File: src/rtl/tts_pkg.sv
// Shared types and helpers for the truth-table sweeper: FSM states,
// minterm-count helper and a saturating increment.
package tts_pkg;

  typedef enum logic [1:0] {
    ST_IDLE,
    ST_SETTLE,
    ST_SAMPLE,
    ST_DONE
  } state_e;

  function automatic int unsigned nmint(input int unsigned n);
    return 32'd1 << n;
  endfunction

  // Increments v but never past the all-ones value of a w-bit counter.
  function automatic logic [31:0] sat_inc(input logic [31:0] v, input int unsigned w);
    logic [31:0] maxv;
    maxv = (w >= 32) ? 32'hFFFF_FFFF : ((32'd1 << w) - 32'd1);
    return (v >= maxv) ? maxv : v + 32'd1;
  endfunction

endpackage

File: src/rtl/tts_err_accum.sv
// Mismatch bookkeeping for one sweep: saturating error count, first failing
// minterm and per-implementation sticky error flags.
module tts_err_accum import tts_pkg::*; #(
  parameter int N_IN  = 2,
  parameter int ERR_W = N_IN + 1
) (
  input  logic             clk,
  input  logic             rst,
  input  logic             clear,
  input  logic             smp,
  input  logic [N_IN-1:0]  m,
  input  logic             ea,
  input  logic             eb,
  output logic [ERR_W-1:0] err_cnt,
  output logic [N_IN-1:0]  first_err_m,
  output logic             first_err_valid,
  output logic             a_err_seen,
  output logic             b_err_seen
);

  logic [ERR_W-1:0] err_cnt_q, err_cnt_d;
  logic [N_IN-1:0]  first_m_q, first_m_d;
  logic             first_v_q, first_v_d;
  logic             a_seen_q, a_seen_d;
  logic             b_seen_q, b_seen_d;

  always_comb begin
    err_cnt_d = err_cnt_q;
    first_m_d = first_m_q;
    first_v_d = first_v_q;
    a_seen_d  = a_seen_q;
    b_seen_d  = b_seen_q;
    if (clear) begin
      err_cnt_d = '0;
      first_m_d = '0;
      first_v_d = 1'b0;
      a_seen_d  = 1'b0;
      b_seen_d  = 1'b0;
    end else if (smp && (ea || eb)) begin
      // One count per failing minterm, even when both implementations fail.
      err_cnt_d = ERR_W'(sat_inc(32'(err_cnt_q), ERR_W));
      if (!first_v_q) begin
        first_m_d = m;
        first_v_d = 1'b1;
      end
      a_seen_d = a_seen_q | ea;
      b_seen_d = b_seen_q | eb;
    end
  end

  always_ff @(posedge clk or posedge rst) begin
    if (rst) begin
      err_cnt_q <= '0;
      first_m_q <= '0;
      first_v_q <= 1'b0;
      a_seen_q  <= 1'b0;
      b_seen_q  <= 1'b0;
    end else begin
      err_cnt_q <= err_cnt_d;
      first_m_q <= first_m_d;
      first_v_q <= first_v_d;
      a_seen_q  <= a_seen_d;
      b_seen_q  <= b_seen_d;
    end
  end

  assign err_cnt         = err_cnt_q;
  assign first_err_m     = first_m_q;
  assign first_err_valid = first_v_q;
  assign a_err_seen      = a_seen_q;
  assign b_err_seen      = b_seen_q;

endmodule

File: src/rtl/truth_table_sweeper.sv
// Clocked exhaustive sweep of a small combinational unit: drives every minterm
// on vec, samples two implementations and checks them against a latched table.
module truth_table_sweeper import tts_pkg::*; #(
  parameter int N_IN   = 2,
  parameter int SETTLE = 1,
  parameter int ERR_W  = N_IN + 1
) (
  input  logic                 clk,
  input  logic                 rst,
  input  logic                 start,
  input  logic [2**N_IN-1:0]   truth,
  input  logic                 s_a,
  input  logic                 s_b,
  output logic [N_IN-1:0]      vec,
  output logic                 busy,
  output logic                 done,
  output logic                 pass,
  output logic [ERR_W-1:0]     err_cnt,
  output logic [N_IN-1:0]      first_err_m,
  output logic                 first_err_valid,
  output logic                 a_err_seen,
  output logic                 b_err_seen,
  output logic                 smp_valid,
  output logic [N_IN-1:0]      smp_m,
  output logic                 smp_a,
  output logic                 smp_b
);

  localparam int unsigned     NM     = nmint(N_IN);
  localparam int              SW     = (SETTLE > 1) ? $clog2(SETTLE) : 1;
  localparam logic [N_IN-1:0] M_LAST = N_IN'(NM - 1);
  localparam logic [SW-1:0]   S_LAST = SW'(SETTLE - 1);

  state_e             state_q, state_d;
  logic [N_IN-1:0]    m_q, m_d;
  logic [SW-1:0]      settle_q, settle_d;
  logic [2**N_IN-1:0] truth_q, truth_d;
  logic               pass_q, pass_d;
  logic               clear;
  logic               ea, eb;

  always_comb begin
    state_d  = state_q;
    m_d      = m_q;
    settle_d = settle_q;
    truth_d  = truth_q;
    pass_d   = pass_q;
    clear    = 1'b0;
    unique case (state_q)
      ST_IDLE: begin
        if (start) begin
          truth_d  = truth;
          m_d      = '0;
          settle_d = '0;
          pass_d   = 1'b0;
          clear    = 1'b1;
          state_d  = ST_SETTLE;
        end
      end
      ST_SETTLE: begin
        if (settle_q == S_LAST) begin
          settle_d = '0;
          state_d  = ST_SAMPLE;
        end else begin
          settle_d = settle_q + 1'b1;
        end
      end
      ST_SAMPLE: begin
        // m holds at the last minterm so vec stays stable through DONE.
        if (m_q == M_LAST) begin
          state_d = ST_DONE;
        end else begin
          m_d     = m_q + 1'b1;
          state_d = ST_SETTLE;
        end
      end
      ST_DONE: begin
        pass_d  = (err_cnt == '0);
        state_d = ST_IDLE;
      end
      default: state_d = ST_IDLE;
    endcase
  end

  always_ff @(posedge clk or posedge rst) begin
    if (rst) begin
      state_q  <= ST_IDLE;
      m_q      <= '0;
      settle_q <= '0;
      truth_q  <= '0;
      pass_q   <= 1'b0;
    end else begin
      state_q  <= state_d;
      m_q      <= m_d;
      settle_q <= settle_d;
      truth_q  <= truth_d;
      pass_q   <= pass_d;
    end
  end

  assign ea = (s_a != truth_q[m_q]);
  assign eb = (s_b != truth_q[m_q]);

  tts_err_accum #(
    .N_IN  (N_IN),
    .ERR_W (ERR_W)
  ) u_err_accum (
    .clk             (clk),
    .rst             (rst),
    .clear           (clear),
    .smp             (smp_valid),
    .m               (m_q),
    .ea              (ea),
    .eb              (eb),
    .err_cnt         (err_cnt),
    .first_err_m     (first_err_m),
    .first_err_valid (first_err_valid),
    .a_err_seen      (a_err_seen),
    .b_err_seen      (b_err_seen)
  );

  // pass is presented together with the done pulse, then held until next start.
  assign vec       = m_q;
  assign busy      = (state_q != ST_IDLE);
  assign done      = (state_q == ST_DONE);
  assign pass      = done ? (err_cnt == '0) : pass_q;
  assign smp_valid = (state_q == ST_SAMPLE);
  assign smp_m     = smp_valid ? m_q : '0;
  assign smp_a     = smp_valid & s_a;
  assign smp_b     = smp_valid & s_b;

endmodule

File: config.mk
export PLATFORM = asap7
export DESIGN_NAME = truth_table_sweeper
export DESIGN_NICKNAME = d
export VERILOG_FILES = /design/src/rtl/tts_pkg.sv /design/src/rtl/tts_err_accum.sv /design/src/rtl/truth_table_sweeper.sv
export SDC_FILE = /design/constraint.sdc
export NUM_CORES = 1
export LEC_CHECK = 0
export BUFFER_PORTS_ARGS = -buffer_cell BUFx4_ASAP7_75t_R
export CAP_MARGIN = 30
export CORE_UTILIZATION = 25
export CORNER = BC
export DETAILED_ROUTE_END_ITERATION = 7
export GPL_ROUTABILITY_DRIVEN = 0
export HOLD_SLACK_MARGIN = 8.0
export PLACE_DENSITY_LB_ADDON = 0.1
export SYNTH_ARGS = -nofsm -noshare
export SYNTH_HDL_FRONTEND = slang
export SYNTH_SLANG_ARGS = --single-unit
export TNS_END_PERCENT = 5
File: constraint.sdc
# times in ps, capacitances in fF
create_clock -name clk -period 175 [get_ports clk]
set_clock_uncertainty 20 [all_clocks]
set_input_delay 17.5 -clock clk [delete_from_list [all_inputs] [get_ports clk]]
set_output_delay 17.5 -clock clk [all_outputs]
set_load 2 [all_outputs]
==> results of run 1 <==
==> metrics by stage <==
| stage | instances | util |
|---|---|---|
| floorplan | 124 | - |
| global placement | 219 | 0.3589 |
| detailed placement | 219 | 0.3589 |
| CTS | 245 | 0.4030 |
| global route | 245 | 0.4101 |
| finish | 245 | 0.4101 |
==> cell families after synthesis <==
kind of cell,Yosys count,share of synthesized area
AND/OR/NAND/NOR,37,0.2500
AO/OA/AOI/OAI,28,0.2022
buffers and inverters,25,0.1046
flip-flops,17,0.4402
other,1,0.002988
==> worst max path at each step <==
| stage | to | slack (ps) |
|---|---|---|
| finish | pass | -24 |
| global route | pass | -31 |
| CTS | pass | -26 |
| detailed placement | u_err_accum.first_err_m[0] | -19 |
| global placement | u_err_accum.first_err_m[1] | -17 |
| floorplan | u_err_accum.err_cnt[1] | -23 |
==> power groups by stage <==
| stage | Combinational (mW) | Sequential [mW] | Clock (mW) |
|---|---|---|---|
| 6_report | 0.727 | 0.279 | 0.112 |
| 3_5_place_dp | 0.640 | 0.285 | 0 |
| 4_1_cts | 0.712 | 0.280 | 0.114 |
| 5_1_grt | 0.757 | 0.283 | 0.118 |
| 3_3_place_gp | 0.641 | 0.286 | 0 |
| 2_1_floorplan | 0.421 | 0.286 | 0 |
==> placed cells by master (no fill, tap or decap) <==
master,netlist,layout
BUFx2,1,21
BUFx3,2,20
BUFx4,0,18
DFFASRHQNx1,17,17
TIEHIx1,1,17
INVx1,18,15
OA21x2,8,8
AO21x1,6,6
BUFx6f,3,6
NAND2x1,6,5
NOR2x1,6,5
BUFx4f,0,5
OAI21x1,4,4
OA211x2,3,3
AND5x1,3,3
OR3x1,3,3
AND3x1,5,3
INVx3,0,2
INVx2,1,2
AND2x2,2,2
OR2x2,3,2
AO32x1,2,2
OR3x4,2,2
AND3x4,0,2
AOI21x1,2,2
NOR3x1,2,2
AO21x2,2,2
AND4x2,2,2
OR3x2,1,1
NAND2x2,0,1
OR2x6,0,1
NOR2x2,0,1
AND4x1,1,1
OR4x1,1,1
AO22x1,1,1
BUFx12,0,1
==> state kept, by name (all words and copies together) (netlist names) <==
| name | count |
|---|---|
| u_err_accum.a_err_seen | 1 |
| u_err_accum.b_err_seen | 1 |
| truth_q | 4 |
| u_err_accum.first_err_valid | 1 |
| state_q | 2 |
| u_err_accum.err_cnt | 3 |
| pass_q | 1 |
| u_err_accum.first_err_m | 2 |
| vec | 2 |
==> layer usage <==
| metal | share of wire | up-vias | global-route usage | routed length (um) |
|---|---|---|---|---|
| M1 | - | 508 | - | - |
| M2 | 0.41 | 677 | 0.1056 | 140 |
| M3 | 0.48 | 49 | 0.09742 | 164 |
| M5 | 0.038 | 0 | 0.01892 | 13 |
| M4 | 0.065 | 19 | 0.01814 | 22 |
| M6 | 0 | 0 | 0 | 0 |
| M7 | 0 | - | 0 | 0 |
==> repair_timing <==
action	4_1_cts	5_1_grt
setup buffers	4	0
resized for setup	18	7
cloned	0	0
hold endpoints to repair	24	0
pin swaps	8	2
endpoints found under the setup margin	17	22
hold buffers	18	0
==> worst reg2reg max path, stage delays in order, from the launching register on <==
cell	delay, ps
DFFASRHQNx1	56
NAND2x1	8
OA211x2	36
OAI21x1	21
AND5x1	31
AO21x2	13
==> area by class of cell <==
cell class / count / area, um2 / area share
multi-input cells: 65 / 7.057 / 0.2990
clock buffers: 4 / 0.4520 / 0.01915
repair buffers: 67 / 6.357 / 0.2693
tie cells: 17 / 0.7436 / 0.03150
inverters: 19 / 0.9185 / 0.03891
well taps: 56 / 1.633 / 0.06918
flip-flops and latches: 17 / 6.444 / 0.2730
==> run_results.csv, run 1 <==
group,metric,value,unit
timing,rsz0062_at_grt,"true",
hold_path,hold_start,"s_b",
timing,setup_viol,15,
clock_tree,htreeDepth,1,
grt,grt_pass1_wl,562,um
timing,worst_pin_slew,108.2,ps
critical_path,r2r_cells,5,
power_and_ir_drop,total_leakage_power,13.32,nW
critical_path,slowest_stage,"DFFASRHQNx1",
clock_tree,cts-buffers-inserted,3,
die,die_area,93.16,um2
critical_path,cp-end-kind,"output pin",
die,start_util,0.2543,
power_and_ir_drop,seqPwrFrac,0.250,
logic_synthesis,synth_area_leaders,"DFFASRHQNx1 (44%), OA21x2 (5.6%), INVx1 (5.4%), AO21x1 (3.6%), NAND2x1 (3.6%)",
drt,ant_nets,0,
critical_path,cp-startpoint,"state_q[1]",
timing,finalHoldViolations,0,
logic_synthesis,synth_seq_area_share,0.4402,
final_layout,diodes,0,
logic_synthesis,ys_ff_latch,17,
die,core,57.56,um2
die,placementRows,28,
critical_path,slowest_delay,46,ps
timing,period_share,1.140,
logic_synthesis,yosys-top-cells-count,"INVx1 (18), DFFASRHQNx1 (17), OA21x2 (8)",
logic_synthesis,synth_area_per_cell,0.1355,um2
placed_design,placement.io_buffers,26,
drt,first_pass_iters,2,
critical_path,r2r-start,"vec[1]",
timing,min_period,199.5,ps
placed_design,pre_cts_ws,-19.09,ps
power_and_ir_drop,pwr-share-clk,0.100,
critical_path,r2r_slack,-24,ps
clock_tree,cts.sinks,17,
final_layout,fin_area,23.61,um2
final_layout,layout-drive-gt1-share,0.5397,
status,violations,"setup timing",
logic_synthesis,ys_types,28,
logic_synthesis,syn_area,14.64,um2
power_and_ir_drop,combPwrFrac,0.650,
critical_path,worst-path-buf-inv,3,
logic_synthesis,synth_most_common_cell,"INVx1",
power_and_ir_drop,ir_drop,6.503,mV
logic_synthesis,async_flop_share,1.000,
critical_path,cp.required,138,ps
critical_path,crit_cells,6,
placed_design,hpwlAfterDp,258.8,um
placed_design,placed_area,20.66,um2
hold_path,hold_path_class,"input port to flip-flop",
hold_path,hold-path-cell-count,6,
final_layout,fin_nets,199,
critical_path,cp-start-kind,"flip-flop",
hold_path,min_to,"u_err_accum.b_err_seen",
power_and_ir_drop,power_density,47340,nW/um2
die,die_w,9.652,um
grt,grt_use_total,0.04925,
drt,dr_total_vias,1253,
clock_tree,clk_transition_reported_paths,25,ps
clock_tree,cts_tree,"done",
power_and_ir_drop,p_int,0.7016,mW
logic_synthesis,synth_top_area_cell,"DFFASRHQNx1",
timing,fin_ws,-24.45,ps
clock_tree,clockRootBuffer,"BUFx2",
drt,totalWireLength,341,um
clock_tree,clockBufferDepth,2,
final_layout,synthToLayoutAreaGrowth,61.26,%
logic_synthesis,synth_warnings,1,
critical_path,critPathTopFamily,"flip-flops",
status,outcome,"complete, but fails checks",
die,pin_count,27,
drt,drtIter0Drc,8,
timing,fin_tns_setup,-260.1,ps
grt,grt-ovfl-total,0,
final_layout,fillers,298,
critical_path,critPathKind,"flip-flop to output pin",
logic_synthesis,ys.flop_type,"DFFASRHQNx1",
logic_synthesis,syn_inst,108,
logic_synthesis,yosysTopAreaCellShare,0.4402,
critical_path,cp.arrival,162,ps
power_and_ir_drop,p_switching,0.4159,mW
grt,grt_pass1_vias,1248,
critical_path,cp_max_fo,2,
grt,grt_max_degree,18,
die,dieHeight,9.652,um
timing,timing.hold.ws,10.83,ps
drt,post_drt_wl_per_cell,1.392,um
clock_tree,clk_latency,34,ps
critical_path,reg2reg_to,"u_err_accum.first_err_m[0]",
drt,vias_per_cell,5.114,
timing,timing.fmax,5014,MHz
critical_path,crit_chain,"BUFx3, NOR2x2, AND4x1, INVx1, OAI21x1, BUFx4f",
run,maxCapViolCount,0,
power_and_ir_drop,swShare,0.3722,
power_and_ir_drop,total_power,1.117,mW
timing,relSlewSlack,0.6620,
drt,drc,0,
timing,drv_slew,0,
(Power assumes the default switching activity.)
==> run 2, diff against run 1 <==
--- a/config.mk
+++ b/config.mk
@@ -5,11 +5,11 @@
 export SDC_FILE = /design/constraint.sdc
 export NUM_CORES = 1
 export LEC_CHECK = 0
-export BUFFER_PORTS_ARGS = -buffer_cell BUFx4_ASAP7_75t_R
 export CAP_MARGIN = 30
 export CORE_UTILIZATION = 25
 export CORNER = BC
 export DETAILED_ROUTE_END_ITERATION = 7
+export DONT_BUFFER_PORTS = 1
 export GPL_ROUTABILITY_DRIVEN = 0
 export HOLD_SLACK_MARGIN = 8.0
 export PLACE_DENSITY_LB_ADDON = 0.1
==> run 2 against run 1 <==
The run still ends with setup timing unresolved. First-iteration DRC count increased by 100%. Final cell count down 4.5%. Final area down 8.9%. Highest routed layer unchanged. Fmax decreased by 1.5%. Sequential power increased by 3%. Setup slack worse by 3.0 ps. Clock power decreased by 29%. Register-to-register slack about the same. Worst hold slack improved by 0.11 ps. Via count shrank 0.80%. Core utilization is 3.6 points lower. Sequential cell count did not move.
==> run_results.csv, run 2 (synthesis gave the netlist of run 1 again) <==
group,metric,value,unit
die,dieHeight,9.652,um
grt,grt_pass1_vias,1231,
die,die_w,9.652,um
power_and_ir_drop,pwr-share-clk,0.082,
final_layout,fin_nets,188,
final_layout,diodes,0,
power_and_ir_drop,power_density,45140,nW/um2
grt,grt_pass1_wl,586,um
critical_path,cp_max_fo,4,
power_and_ir_drop,total_power,0.9707,mW
clock_tree,clk_latency,33,ps
placed_design,dp.cells,198,
drt,ant_nets,0,
clock_tree,clockRootBuffer,"BUFx2",
clock_tree,clk_transition_reported_paths,23,ps
clock_tree,htreeDepth,1,
grt,grt_max_degree,18,
drt,drc,0,
clock_tree,clockBufferDepth,2,
clock_tree,cts-buffers-inserted,3,
drt,drtIter0Drc,16,
power_and_ir_drop,seqPwrFrac,0.296,
timing,min_period,202.5,ps
placed_design,hpwlAfterDp,264.2,um
timing,worst_pin_slew,57.52,ps
final_layout,fin_cells,234,
critical_path,cp.arrival,165,ps
grt,grt_use_total,0.05213,
power_and_ir_drop,p_int,0.5784,mW
run,maxCapViolCount,0,
timing,setup_viol,14,
timing,drv_slew,0,
drt,totalWireLength,364,um
die,start_util,0.2543,
power_and_ir_drop,total_leakage_power,11.00,nW
critical_path,cp.required,138,ps
timing,timing.fmax,4939,MHz
clock_tree,cts_tree,"done",
final_layout,synthToLayoutAreaGrowth,46.92,%
drt,first_pass_iters,2,
final_layout,layout-drive-gt1-share,0.5000,
final_layout,fillers,324,
final_layout,largest_reg_flops,4,
timing,fin_ws,-27.46,ps
power_and_ir_drop,p_switching,0.3924,mW
critical_path,cp-start-kind,"flip-flop",
timing,period_share,1.157,
status,violations,"setup timing",
power_and_ir_drop,combPwrFrac,0.622,
status,outcome,"complete, but fails checks",
drt,post_drt_wl_per_cell,1.556,um
placed_design,placement.io_buffers,0,
drt,dr_total_vias,1243,
final_layout,regArea,6.444,um2
drt,vias_per_cell,5.312,
hold_path,hold_path_class,"input port to flip-flop",
final_layout,final_common_cell,"BUFx2",
die,die_area,93.16,um2
final_layout,regMostFlops,"truth_q",
power_and_ir_drop,swShare,0.4042,
die,pin_count,27,
clock_tree,cts.sinks,17,
power_and_ir_drop,ir_drop,5.516,mV
final_layout,multiInputGateArea,6.998,um2
timing,rsz0062_at_grt,"true",
timing,finalHoldViolations,0,
die,placementRows,28,
critical_path,cp-end-kind,"output pin",
die,core,57.56,um2
timing,relSlewSlack,0.8203,
critical_path,critPathKind,"flip-flop to output pin",
final_layout,layout_common_cells,"BUFx2 (34), BUFx3 (25), DFFASRHQNx1 (17), TIEHIx1 (17), INVx1 (16)",
grt,grt-ovfl-total,0,
-- run 2: cell types whose count changed in the layout (fill, tap and decap cells not counted), moves of 2 or more --
cell	before	now
BUFx4	18	0
BUFx2	21	34
INVx3	2	0
BUFx3	20	25
BUFx4f	5	0
BUFx6f	6	1
-- run 2: worst max-delay path, cell delays in order (launching register included) --
cell and delay, ps:
DFFASRHQNx1 48, BUFx3 21, NOR2x2 9, AND4x1 22
INVx1 8, OAI21x1 7, BUFx3 16
-- run 2: path summary, 6_finish.rpt --
kind                                         from                    endpoint  slack, ps  depth (start not counted)
hold reg to reg            u_err_accum.b_err_seen      u_err_accum.b_err_seen         20                          1
setup / recovery                       state_q[0]                        pass        -27                          6
max in group asynchronous                     rst                  state_q[1]        100                          6
hold / removal                                s_a      u_err_accum.a_err_seen         11                          5
setup reg to reg                           vec[1]  u_err_accum.first_err_m[1]        -24                          5
min in group asynchronous                     rst      u_err_accum.err_cnt[0]         18                          6
-- run 2: area by class of cell --
cell class	instances	area share
inverters	19	0.04068
multi-input cells	65	0.3254
flip-flops and latches	17	0.2997
clock buffers	4	0.01356
repair buffers	56	0.2102
well taps	56	0.07593
tie cells	17	0.03458
-- run 2: per-layer routing --
layer / routed length (um) / share of wire / GRT usage / up-vias
M7: 0 / 0 / 0 / -
M6: 0 / 0 / 0 / 0
M5: 16 / 0.044 / 0.01750 / 0
M4: 24 / 0.066 / 0.01769 / 19
M3: 172 / 0.47 / 0.1058 / 50
M2: 150 / 0.41 / 0.1123 / 688
M1: - / - / - / 486
-- run 2: what timing repair did --
item	CTS	global route
setup buffers	2	0
cloned	0	0
pin swaps	9	1
setup endpoints to repair	16	19
endpoints found under the hold margin	31	0
resized for setup	7	0
hold buffers	30	0
-- run 2: per-stage QoR --
step	TNS [ps]	setup slack, ps	hold slack, ps	area [um2]	utilization
floorplan	-139.8	-22.51	1.939	15.34	-
global placement	-131.4	-20.36	2.432	18.39	0.3194
detailed placement	-142.8	-21.83	2.429	18.39	0.3194
CTS	-238.8	-29.20	9.899	21.51	0.3736
global route	-331.3	-34.06	10.05	21.51	0.3736
finish	-234.2	-27.46	10.94	21.51	0.3736
-- run 2: power groups by stage --
| stage | Sequential, mW | Clock [mW] | Combinational (mW) |
|---|---|---|---|
| 2_1_floorplan | 0.286 | 0 | 0.421 |
| 3_3_place_gp | 0.294 | 0 | 0.550 |
| 3_5_place_dp | 0.295 | 0 | 0.549 |
| 4_1_cts | 0.288 | 0.0818 | 0.609 |
| 5_1_grt | 0.292 | 0.0856 | 0.633 |
| 6_report | 0.287 | 0.0800 | 0.604 |
